==> config.mk <==
export PLATFORM = asap7
export DESIGN_NAME = vga_scanout
export DESIGN_NICKNAME = d
export VERILOG_FILES = /design/src/rtl/vga_scanout.sv
export SDC_FILE = /design/constraint.sdc
export NUM_CORES = 1
export LEC_CHECK = 0
export BUFFER_PORTS_ARGS = -buffer_cell BUFx4_ASAP7_75t_R
export CAP_MARGIN = 5
export CORE_MARGIN = 1
export CORE_UTILIZATION = 53
export CORNER = BC
export CTS_CLUSTER_SIZE = 14
export DETAILED_ROUTE_END_ITERATION = 10
export HOLD_SLACK_MARGIN = 2.0
export PLACE_DENSITY = 0.89
export SLEW_MARGIN = 10
export SYNTH_ARGS = -nofsm -noshare
export SYNTH_HDL_FRONTEND = slang
export SYNTH_SLANG_ARGS = --single-unit
==> constraint.sdc <==
# times in ps, capacitances in fF
create_clock -name CLOCK_25 -period 265 [get_ports CLOCK_25]
set_input_delay 13.25 -clock CLOCK_25 [delete_from_list [all_inputs] [get_ports CLOCK_25]]
set_output_delay 13.25 -clock CLOCK_25 [all_outputs]
set_load 1 [all_outputs]
==> src/rtl/vga_scanout.sv <==
// vga_scanout - VGA raster timing and scan-out for the Pong display path.
//
// Runs the horizontal/vertical pixel counters, presents 1-based raster
// coordinates to img_generator, takes its color back one clock later and
// drives blanking-masked RGB plus hsync/vsync to the DAC. Also pulses a
// once-per-frame tick for frame-locked game logic.
//
// Ports:
//   CLOCK_25    in   pixel clock, one pixel per rising edge
//   RESET_N     in   asynchronous active-low reset
//   x, y        out  12-bit 1-based raster coordinates (registered)
//   color       in   3-bit pixel color for the current (x, y)
//   rgb         out  {R,G,B}, forced to 0 during blanking
//   hsync       out  horizontal sync, asserted level = SYNC_POL
//   vsync       out  vertical sync, asserted level = SYNC_POL
//   frame_tick  out  one-cycle pulse coincident with rgb of pixel (1,1)
module vga_scanout #(
    parameter int   H_VISIBLE = 640,
    parameter int   H_FRONT   = 16,
    parameter int   H_SYNC    = 96,
    parameter int   H_BACK    = 48,
    parameter int   V_VISIBLE = 480,
    parameter int   V_FRONT   = 10,
    parameter int   V_SYNC    = 2,
    parameter int   V_BACK    = 33,
    parameter logic SYNC_POL  = 1'b0
) (
    input  logic        CLOCK_25,
    input  logic        RESET_N,
    output logic [11:0] x,
    output logic [11:0] y,
    input  logic [2:0]  color,
    output logic [2:0]  rgb,
    output logic        hsync,
    output logic        vsync,
    output logic        frame_tick
);

    localparam logic [11:0] H_TOT   = 12'(H_VISIBLE + H_FRONT + H_SYNC + H_BACK);
    localparam logic [11:0] V_TOT   = 12'(V_VISIBLE + V_FRONT + V_SYNC + V_BACK);
    localparam logic [11:0] H_VIS   = 12'(H_VISIBLE);
    localparam logic [11:0] V_VIS   = 12'(V_VISIBLE);
    localparam logic [11:0] HS_BEG  = 12'(H_VISIBLE + H_FRONT);
    localparam logic [11:0] HS_END  = 12'(H_VISIBLE + H_FRONT + H_SYNC);
    localparam logic [11:0] VS_BEG  = 12'(V_VISIBLE + V_FRONT);
    localparam logic [11:0] VS_END  = 12'(V_VISIBLE + V_FRONT + V_SYNC);

    logic [11:0] h_cnt, v_cnt;
    logic [11:0] h_nxt, v_nxt;
    logic        visible, hs_act, vs_act;

    always_comb begin
        h_nxt = h_cnt + 12'd1;
        v_nxt = v_cnt;
        if (h_cnt == H_TOT - 12'd1) begin
            h_nxt = 12'd0;
            v_nxt = (v_cnt == V_TOT - 12'd1) ? 12'd0 : v_cnt + 12'd1;
        end
    end

    assign visible = (h_cnt < H_VIS) && (v_cnt < V_VIS);
    assign hs_act  = (h_cnt >= HS_BEG) && (h_cnt < HS_END);
    assign vs_act  = (v_cnt >= VS_BEG) && (v_cnt < VS_END);

    // x/y are kept as their own registers (loaded with next count + 1) so
    // img_generator sees clean flop outputs rather than an adder.
    // The blanking mux uses a known select, so an X on color outside the
    // visible window never reaches rgb.
    always_ff @(posedge CLOCK_25 or negedge RESET_N) begin
        if (!RESET_N) begin
            h_cnt      <= 12'd0;
            v_cnt      <= 12'd0;
            x          <= 12'd1;
            y          <= 12'd1;
            rgb        <= 3'b000;
            hsync      <= ~SYNC_POL;
            vsync      <= ~SYNC_POL;
            frame_tick <= 1'b0;
        end else begin
            h_cnt      <= h_nxt;
            v_cnt      <= v_nxt;
            x          <= h_nxt + 12'd1;
            y          <= v_nxt + 12'd1;
            rgb        <= visible ? color : 3'b000;
            hsync      <= hs_act ? SYNC_POL : ~SYNC_POL;
            vsync      <= vs_act ? SYNC_POL : ~SYNC_POL;
            frame_tick <= (h_cnt == 12'd0) && (v_cnt == 12'd0);
        end
    end

endmodule

== Word-level counts from Yosys, hierarchy flattened ==
Index checks and enable logic that the tools add are counted.
Cells by class
  equal/unequal tests: 2
  $lt $le $gt $ge: 6
  add/sub/neg operators: 4
  reduce and logical (&&, ||, !) cells: 6
  muxes and demuxes: 6
Operators with widths (count)
  $add A12 B1 Y12 const B: 4
  $mux W12: 3
  $eq A12 B10 Y1 const B: 2
  $logic_not A12 Y1: 2
  $lt A12 B10 Y1 const B: 2
  $lt A12 B9 Y1 const B: 2
  $ge A12 B10 Y1 const B: 1
  $ge A12 B9 Y1 const B: 1
  $logic_and A1 B1 Y1: 4
  $mux W3: 1
  $mux W1: 2
Word-level totals
  output and inout port bits: 30
  input port bits: 5
  bits in registers: 54

== Logic depth before layout (Yosys ltp) ==
Gate-level depths: netlist (run 1).
  depth after elaboration: 4
  gate-level depth with buffers: 10
  gate-level depth less buffers: 7

== Worst setup path before layout (run 1) ==
No wires, ideal clock.
  path kind: register to register
  start: register h_cnt[0]
  end: register y[11]
  arrival time: 263.2 ps
  period minus slack after synthesis: 277.8 ps
  slack: -12.8 ps
  path buffers: 3
  cell stages (with the launch flop): 10
  data required time: 250.3 ps
  cells stage by stage: DFFASRHQNx1 > BUFx6f > OR5x1 > BUFx3 > OR4x2 > BUFx6f > NAND2x2 > AOI211x1 > AND4x1 > XOR2x2
On the way
  word-level cells in the longest chain between the ends: 3
RTL lines
  from (decl): line 48  | logic [11:0] h_cnt, v_cnt;
  from (signal assigned): line 80  | h_cnt <= h_nxt;
  $eq A12 B10 Y1: line 55  | if (h_cnt == H_TOT - 12'd1) begin
  $mux W12: line 55
  $add A12 B1 Y12: line 83  | y <= v_nxt + 12'd1;
  to (signal assigned): line 83
  to (decl): line 31  | output logic [11:0] y,
Every way passes these cells.

== Worst setup path after layout (run 1) ==
Ends and elaborated chain as after synthesis.

==> impl_metrics.ini, run 1 <==
[timing]
rsz0062_at_grt = no
fin_crit_sh_pct = 96.82
fin_ws_ps = 8.432
highest_clock_rate_mhz = 3898
least_margin_pin_slew_ps = 158.3
slew-limit-headroom_pct = 50.54
timing.final.crit_period_ps = 256.6
fin_skew_ps = 4.711
setup_violating_endpoint_count_in_the_final_report = 0
hold_violations = 0
final-max-slew-violation-count = 0

[floorplan]
floorplan.core_area_um2 = 71.41
initial_utilization_pct = 54.53
die-height_um = 10.57
fp.dieW_um = 10.57
row_count = 31
boundaryPins = 35
fp.dieArea_um2 = 111.7

[clock_network]
cts_root_buffer = BUFx2
ctsHtreeMaxLevel = 2
clkSlewWorstSetupHoldPaths_ps = 34
clk-insertion-delay-late_ps = 43
cts_buffer_depth = 2
clock-sinks = 54
cts_buffers = 5
tritoncts = built

[placement]
total_placed_cells_including_tap_cells = 408
gpl.final_weighted_congestion = 0.5664
dpl_worst_slack_ps = 7.560
port-buffer-count = 34
hpwlAfterDp_um = 467
placed_area_um2 = 46.92

[global_route]
grt_first_pass_wirelength_mm = 1.033
total_routing_usage_gr_pct = 7.076
number_of_global_route_vias_before_repair = 2337
global_route.overflow_total = 0
grt_start_max_net_pins = 51

[route]
dr_wl_m3_um = 332
remaining_drc_errors = 0
number_of_violations_reported_at_the_end_of_detailed_routing_iteration_0 = 79
drt-m2-wl_um = 215
drt-vias-per-instance = 5.863
drt-wirelength-per-cell_um = 1.459
drt_first_pass_iters = 2
route.vias.total = 2527
final_antenna_net_count = 0
total_wire_length_um = 629
routed-wl-m4_um = 61

[pwr]
power.static_leakage_uw = 0.02749
power.density_nw_per_um2 = 7625
peakVddDrop_uv = 2895
report.power.total_uw = 373.0

[outcome]
run_status = complete, no violations

[layout]
final_instance_count_excl_fillers = 431
flow.area_growth_from_synthesis_pct = 25.61
filler_cell_count = 346
layout_common_cells = 54 x DFFASRHQNx1, 54 x TIEHIx1, 47 x INVx1
post-route-cell-area_um2 = 48.92
final_nets = 373
antenna_cells_inserted = 0
final_layout_size_suffix_gt1_share_pct = 36.59

[worst_setup_path]
timing.critical_path.from_type = register
cp_max_fo = 7
cp_data_arrival_time_ps = 290
critical_path_required_ps = 298
endpoint_kind = register
worst-setup-path-type = register to register

[synthesis]
synth_top_area_share_pct = 52.56
synthesis.area_um2 = 38.94
synth.lib_cells_used.distinct = 30
yosysTopAreaCell = DFFASRHQNx1
synthCells = 254
syn_avg_cell_area_um2 = 0.1533
yosys_register_bits = 54
ys.warnings.count = 1
yosysSeqAreaShare_pct = 52.56
synth_top_cells_by_area = DFFASRHQNx1 53%, XOR2x2 7.0%, INVx1 5.3%

[hold_path]
worstHoldPathType = input port to register

[run]
timing.max_cap.violations = 0
## synth_stat cells
master,number
NAND2x2,1
INVx2,1
AND4x1,6
BUFx6f,3
NAND3x1,1
INVx1,47
BUFx2,10
AO21x1,5
AND3x1,13
NAND2x1,10
XNOR2x1,2
OR3x1,14
BUFx4f,1
AOI21x1,1
OA21x2,1
BUFx3,2
DFFASRHQNx1,54
OR4x1,7
XOR2x2,17
AND5x1,2
OA211x2,4
OR2x2,11
OAI21x1,6
OR5x1,5
NOR2x1,7
OR4x2,1
AOI211x1,1
AND2x2,11
TIEHIx1,1
XNOR2x2,9
## what timing repair did
item | in CTS | in global routing
gates resized for setup | 0 | 1
setup buffers | 0 | 4
setup endpoints to repair | 0 | 1
hold buffers | 11 | 0
hold endpoints to repair | 55 | 0
## path summary, 6_finish.rpt
path	startpoint	endpoint	slack (ps)	cells after the start
min	color[2]	rgb[2]	9	4
max reg2reg	h_cnt[0]	y[11]	8	7
min in group asynchronous	RESET_N	x[0]	15	5
min reg2reg	v_cnt[6]	v_cnt[6]	47	1
max in group asynchronous	RESET_N	y[5]	183	5
max	h_cnt[0]	y[11]	8	7
## final cells by class
cell class | count | area (µm²) | area share (%)
flip-flops and latches | 54 | 20.47 | 41.85
multi-input cells | 135 | 14.87 | 30.40
tie cells | 54 | 2.362 | 4.829
repair buffers | 70 | 6.444 | 13.17
clock buffers | 8 | 0.8456 | 1.729
inverters | 48 | 2.114 | 4.322
well taps | 62 | 1.808 | 3.696
## flip-flops by register name, indices dropped and copies added, names as in the netlist
register    cells
x              12
h_cnt          12
rgb             3
v_cnt          12
hsync           1
y              12
vsync           1
frame_tick      1
## layer usage
layer / GRT usage, % / share of wire, %
M2: 15.31 / 34
M3: 14.94 / 53
M4: 1.899 / 9.7
M5: 2.356 / 3.2
M6: 0 / 0
M7: 0 / 0
## stage by stage
step                utilization (%)  TNS [ps]  hold slack, ps
global route                  68.50         0           6.669
finish                        68.50         0           8.796
CTS                           68.01         0           8.481
global placement              65.70         0           33.22
floorplan                         -    -50.34          -12.54
detailed placement            65.70         0           33.23
## cells by family after synthesis
logic type	Yosys count	synth area share (%)
other cells	1	0.1123
buf+inv	64	9.173
simple gates	89	21.42
compound gates	18	5.129
flops	54	52.56
xor+xnor	28	11.61
## worst max-delay path, cell delays in order, from the launching register on
cell	delay, ps
DFFASRHQNx1	48
OR5x1	38
OR4x2	41
BUFx2	24
OAI21x1	15
AND3x2	28
AND4x1	26
XOR2x2	26
## where the power goes
part | internal, µW | leakage, µW | switching [µW]
clock network | 73.3 | 0.000641 | 91.2
logic | 6.79 | 0.0211 | 15.2
registers | 186 | 0.00572 | 0.247
total | 266 | 0.0275 | 107
(Power assumes the default switching activity.)
==> inputs of run 2 (changes only) <==
--- a/config.mk
+++ b/config.mk
@@ -8,12 +8,14 @@
 export BUFFER_PORTS_ARGS = -buffer_cell BUFx4_ASAP7_75t_R
 export CAP_MARGIN = 5
 export CORE_MARGIN = 1
-export CORE_UTILIZATION = 53
+export CORE_UTILIZATION = 54
 export CORNER = BC
+export CTS_BUF_LIST = BUFx8_ASAP7_75t_R
 export CTS_CLUSTER_SIZE = 14
 export DETAILED_ROUTE_END_ITERATION = 10
+export GPL_TIMING_DRIVEN = 0
 export HOLD_SLACK_MARGIN = 2.0
-export PLACE_DENSITY = 0.89
+export PLACE_DENSITY = 0.9
 export SLEW_MARGIN = 10
 export SYNTH_ARGS = -nofsm -noshare
 export SYNTH_HDL_FRONTEND = slang
==> run 2 against run 1 <==
The flow now finishes with violations (hold timing). Sequential share of layout area fell by 0.36 points. Critical path depth grew 2. Critical path type unchanged. Via count decreased by 0.95%.
==> impl_metrics.ini, run 2 (synthesized netlist as in run 1, its figures left out) <==
[outcome]
run_status = complete, but fails checks
violations = hold timing

[clock_network]
clk-insertion-delay-late_ps = 38
cts_buffers = 5
ctsHtreeMaxLevel = 2
cts_root_buffer = BUFx8
cts_buffer_depth = 2
tritoncts = built
clock-sinks = 54
clkSlewWorstSetupHoldPaths_ps = 14

[layout]
antenna_cells_inserted = 0
final_nets = 370
post-route-cell-area_um2 = 49.34
final_layout_size_suffix_gt1_share_pct = 35.79
finish.utilization_pct = 69.98
area_used_by_multi_input_combinational_logic_um2 = 14.99
layout_common_cells = 54 x DFFASRHQNx1, 54 x TIEHIx1, 49 x INVx1
flow.area_growth_from_synthesis_pct = 26.69
ff_latch_area_um2 = 20.47
filler_cell_count = 334

[timing]
timing.final.crit_period_ps = 259.1
setup_violating_endpoint_count_in_the_final_report = 0
highest_clock_rate_mhz = 3859
slew-limit-headroom_pct = 57.61
rsz0062_at_grt = yes
fin_crit_sh_pct = 97.78
fin_skew_ps = 2.383
final-max-slew-violation-count = 0
setup_total_negative_slack_ps = 0
hold_violations = 4
hold_slack_ps = -3.710
least_margin_pin_slew_ps = 135.6

[global_route]
grt_first_pass_wirelength_mm = 1.068
number_of_global_route_vias_before_repair = 2353
grt_start_max_net_pins = 55
total_routing_usage_gr_pct = 7.432
global_route.overflow_total = 0

[route]
total_wire_length_um = 623
drt-wirelength-per-cell_um = 1.456
final_antenna_net_count = 0
drt-vias-per-instance = 5.848
drt_first_pass_iters = 3
drt-m2-wl_um = 219
remaining_drc_errors = 0
route.vias.total = 2503
dr_wl_m3_um = 333
number_of_violations_reported_at_the_end_of_detailed_routing_iteration_0 = 29
routed-wl-m4_um = 51

[worst_setup_path]
max_stage_delay_ps = 46
endpoint_kind = register
timing.critical_path.from_type = register
cp_data_arrival_time_ps = 284
worstSetupPathDepth = 9
worst-setup-path-type = register to register
crit_top_cell = BUFx6f
timing.critical_path.cells = BUFx6f -> OR5x1 -> OR4x2 -> BUFx6f -> NAND2x2 -> AOI211x1 -> BUFx6f -> AND3x1 -> XOR2x2
critical-path-top-delay-family = simple AND/OR/NAND/NOR gates
cp_max_fo = 8
critPathSlowestCell = DFFASRHQNx1
cp.buffers_inverters = 3
critical_path_required_ps = 290
reg2regPathDepth = 9

[floorplan]
row_count = 31
fp.dieArea_um2 = 110.1
floorplan.core_area_um2 = 70.51
fp.dieW_um = 10.49
initial_utilization_pct = 55.23
die-height_um = 10.49
boundaryPins = 35

[placement]
port-buffer-count = 34
hpwlAfterDp_um = 429.5
placed_area_um2 = 46.54
gpl.final_weighted_congestion = 0.5490

[pwr]
power.static_leakage_uw = 0.02835
peakVddDrop_uv = 4046
power.density_nw_per_um2 = 7994

[run]
timing.max_cap.violations = 0

[hold_path]
worstHoldPathType = input port to async pin
==> run 2: metal layers <==
metal | global-route usage (%) | vias to the layer above | share of wire (%)
M7 | 0 | - | 0
M2 | 15.65 | 1381 | 35
M5 | 2.333 | 0 | 3.0
M6 | 0 | 0 | 0
M3 | 16.19 | 139 | 53
M4 | 2.021 | 21 | 8.2
M1 | - | 962 | -
==> run 2: stage by stage <==
step	hold slack (ps)	worst slack, ps	instances	power (µW)
detailed placement	33.30	-31.77	403	210.6
CTS	4.804	-1.990	428	394.9
global route	3.993	-0.9297	428	405.2
floorplan	-12.54	-11.20	307	200.9
global placement	32.94	-29.77	403	210.4
finish	-3.710	5.880	428	394.4
==> run 2: path summary, 6_finish.rpt <==
check / start / slack [ps] / end
min in group CLOCK_25: color[2] / 5 / rgb[2]
max in group asynchronous: RESET_N / 214 / y[0]
setup / recovery: h_cnt[0] / 6 / y[6]
setup reg to reg: h_cnt[0] / 6 / y[6]
hold reg to reg: h_cnt[0] / 33 / h_cnt[0]
hold / removal: RESET_N / -4 / x[9]
==> run 2: power breakdown <==
group	switching (µW)	internal, µW
Clock	97.4	89.7
Sequential	0.245	187
Combinational	14.5	5.08
Total	112	282
==> run 2: what timing repair did <==
item | CTS | global route
endpoints found under the setup margin | 8 | 9
gates cloned | 0 | 0
setup buffers | 13 | 1
hold buffers | 4 | 0
endpoints found under the hold margin | 53 | 0
resized for setup | 4 | 0
pin swaps | 9 | 3
==> run 2: worst reg2reg max path, stage delays in order (launching register included) <==
cell	delay, ps
DFFASRHQNx1	46
BUFx6f	17
OR5x1	37
OR4x2	40
BUFx6f	20
NAND2x2	12
AOI211x1	15
BUFx6f	19
AND3x1	16
XOR2x2	24
==> run 2: layout make-up <==
cell class	instances	area share (%)
timing repair buffer	52	10.46
multi-input combinational	135	30.38
clock buffer	5	1.773
clock inverter	3	0.3251
sequential	54	41.49
buffer	15	2.837
tap	62	3.664
inverter	48	4.285
tie	54	4.787
==> inputs of run 3 (changes only) <==
--- a/config.mk
+++ b/config.mk
@@ -8,14 +8,14 @@
 export BUFFER_PORTS_ARGS = -buffer_cell BUFx4_ASAP7_75t_R
 export CAP_MARGIN = 5
 export CORE_MARGIN = 1
-export CORE_UTILIZATION = 54
+export CORE_UTILIZATION = 58
 export CORNER = BC
 export CTS_BUF_LIST = BUFx8_ASAP7_75t_R
 export CTS_CLUSTER_SIZE = 14
 export DETAILED_ROUTE_END_ITERATION = 10
 export GPL_TIMING_DRIVEN = 0
 export HOLD_SLACK_MARGIN = 2.0
-export PLACE_DENSITY = 0.9
+export PLACE_DENSITY = 0.92
 export SLEW_MARGIN = 10
 export SYNTH_ARGS = -nofsm -noshare
 export SYNTH_HDL_FRONTEND = slang
==> constraint.sdc (replaced) <==
# times in ps, capacitances in fF
create_clock -name CLOCK_25 -period 280 [get_ports CLOCK_25]
set_input_delay 14 -clock CLOCK_25 [delete_from_list [all_inputs] [get_ports CLOCK_25]]
set_output_delay 14 -clock CLOCK_25 [all_outputs]
set_load 1 [all_outputs]
==> run 3 against run 2 <==
The flow now finishes without violations. Total power decreased by 1.5%. Cell count decreased by 0.47%. Clock power is 3% higher. Cell area shrank 0.15%. Sequential cell count unchanged. Count of clock-buffer cells in the layout is the same. Register-to-register slack is essentially flat. Global-route usage grew 0.33 points.
==> impl_metrics.ini, run 3 (synthesized netlist as in run 1, its figures left out) <==
[layout]
final_nets = 370
flow.area_growth_from_synthesis_pct = 26.51
final_layout_size_suffix_gt1_share_pct = 36.34
filler_cell_count = 306
layout_common_cells = 54 x DFFASRHQNx1, 54 x TIEHIx1, 47 x INVx1
finish.utilization_pct = 74.59
antenna_cells_inserted = 0

[run]
timing.max_cap.violations = 0

[worst_setup_path]
timing.critical_path.cells = BUFx6f -> OR5x1 -> BUFx3 -> OR4x2 -> OR4x1 -> XOR2x2 -> AND4x1 -> XOR2x2
max_stage_delay_ps = 47
timing.critical_path.from_type = register
critical-path-top-delay-family = simple AND/OR/NAND/NOR gates
cp_max_fo = 6
worstSetupPathDepth = 8
cp_data_arrival_time_ps = 301
cp.buffers_inverters = 2
critPathSlowestCell = DFFASRHQNx1
crit_top_cell = XOR2x2
r2r_slack_ps = 5
endpoint_kind = register
critical_path_required_ps = 306
worst-setup-path-type = register to register
reg2regPathDepth = 8

[clock_network]
clk-insertion-delay-late_ps = 39
clock-sinks = 54
cts_buffer_depth = 2
clkSlewWorstSetupHoldPaths_ps = 16
ctsHtreeMaxLevel = 2
cts_root_buffer = BUFx8
cts_buffers = 5
tritoncts = built

[pwr]
p_seq_share_pct = 45.7
intPower_uw = 271.4
power.share.switching_pct = 30.12
power.static_leakage_uw = 0.02817
power.density_nw_per_um2 = 7885
p_comb_share_pct = 4.8
peakVddDrop_uv = 3199
clock_power_share_pct = 49.6
switching_power_uw = 117.0

[timing]
timing.final.crit_period_ps = 274.5
setup_violating_endpoint_count_in_the_final_report = 0
fin_ws_ps = 5.472
setup_total_negative_slack_ps = 0
highest_clock_rate_mhz = 3643
final-max-slew-violation-count = 0
fin_skew_ps = 3.605
slew-limit-headroom_pct = 68.25
least_margin_pin_slew_ps = 101.6
hold_violations = 0
fin_crit_sh_pct = 98.05

[global_route]
global_route.overflow_total = 0
grt_start_max_net_pins = 55
number_of_global_route_vias_before_repair = 2377
grt_first_pass_wirelength_mm = 1.030
total_routing_usage_gr_pct = 7.761

[floorplan]
row_count = 30
fp.dieArea_um2 = 103.9
floorplan.core_area_um2 = 66.05
boundaryPins = 35
fp.dieW_um = 10.19
initial_utilization_pct = 58.96
die-height_um = 10.19

[route]
total_wire_length_um = 628
route.vias.total = 2517
drt-wirelength-per-cell_um = 1.474
drt-vias-per-instance = 5.908
number_of_violations_reported_at_the_end_of_detailed_routing_iteration_0 = 69
drt_first_pass_iters = 4
remaining_drc_errors = 0
final_antenna_net_count = 0

[outcome]
run_status = complete, no violations

[hold_path]
worstHoldPathType = input port to register
holdPathStages = 3

[placement]
gpl.final_weighted_congestion = 0.5221
port-buffer-count = 34
dpl_worst_slack_ps = -20.68
hpwlAfterDp_um = 445.6
## run 3: what timing repair did
item,4_1_cts,5_1_grt
hold endpoints to repair,53,0
setup buffers,7,6
gates resized for setup,1,2
pin swaps,3,3
hold buffers,4,0
endpoints found under the setup margin,7,6
## run 3: cell type report
type                    count  area [µm²]  share of cell area, %
clock inverters             3      0.2916                 0.5919
multi-input cells         135       14.99                  30.42
plain buffers              16       1.458                  2.959
repair buffers             51       4.957                  10.06
tie cells                  54       2.362                  4.794
clock buffers               5      0.8748                  1.776
well taps                  60       1.750                  3.551
inverters                  48       2.114                  4.291
flip-flops and latches     54       20.47                  41.55
## run 3: power by group through the flow
| stage | Clock, µW | Sequential, µW | Combinational [µW] |
|---|---|---|---|
| CTS | 193 | 178 | 18.4 |
| detailed placement | 0 | 182 | 17.1 |
| floorplan | 0 | 182 | 7.92 |
| global placement | 0 | 182 | 16.9 |
| finish | 192 | 177 | 18.6 |
| global route | 201 | 177 | 20.1 |
## run 3: worst reg2reg max path, stage by stage (launching register included)
cell and delay [ps]:
DFFASRHQNx1 47, BUFx6f 17, OR5x1 32, BUFx3 18, OR4x2 37, OR4x1 33, XOR2x2 30, AND4x1 23
XOR2x2 25
## run 3: path summary, 6_finish.rpt
check / start / end
max: h_cnt[0] / y[11]
min: color[1] / rgb[1]
max reg2reg: h_cnt[0] / y[11]
min reg2reg: h_cnt[1] / x[1]
max in group asynchronous: RESET_N / y[0]
min in group asynchronous: RESET_N / x[7]
## run 3: stage by stage
step           instance area (µm²)  total power, µW  hold WS (ps)  instances
2_1_floorplan                41.26            190.1        -11.79        307
3_3_place_gp                 46.48            199.1         33.03        401
3_5_place_dp                 46.48            199.3         33.08        401
4_1_cts                      48.62            389.4         4.792        420
5_1_grt                      49.27            398.7         2.908        426
6_report                     49.27            388.5         4.164        426
## run 3: per-layer routing
metal  vias to the layer above  wire length, µm  GRT usage, %
M5                           0               20         2.519
M2                        1373              200         16.23
M3                         161              342         17.00
M6                           0                0             0
M1                         960                -             -
M4                          23               64         2.056
M7                           -                0             0
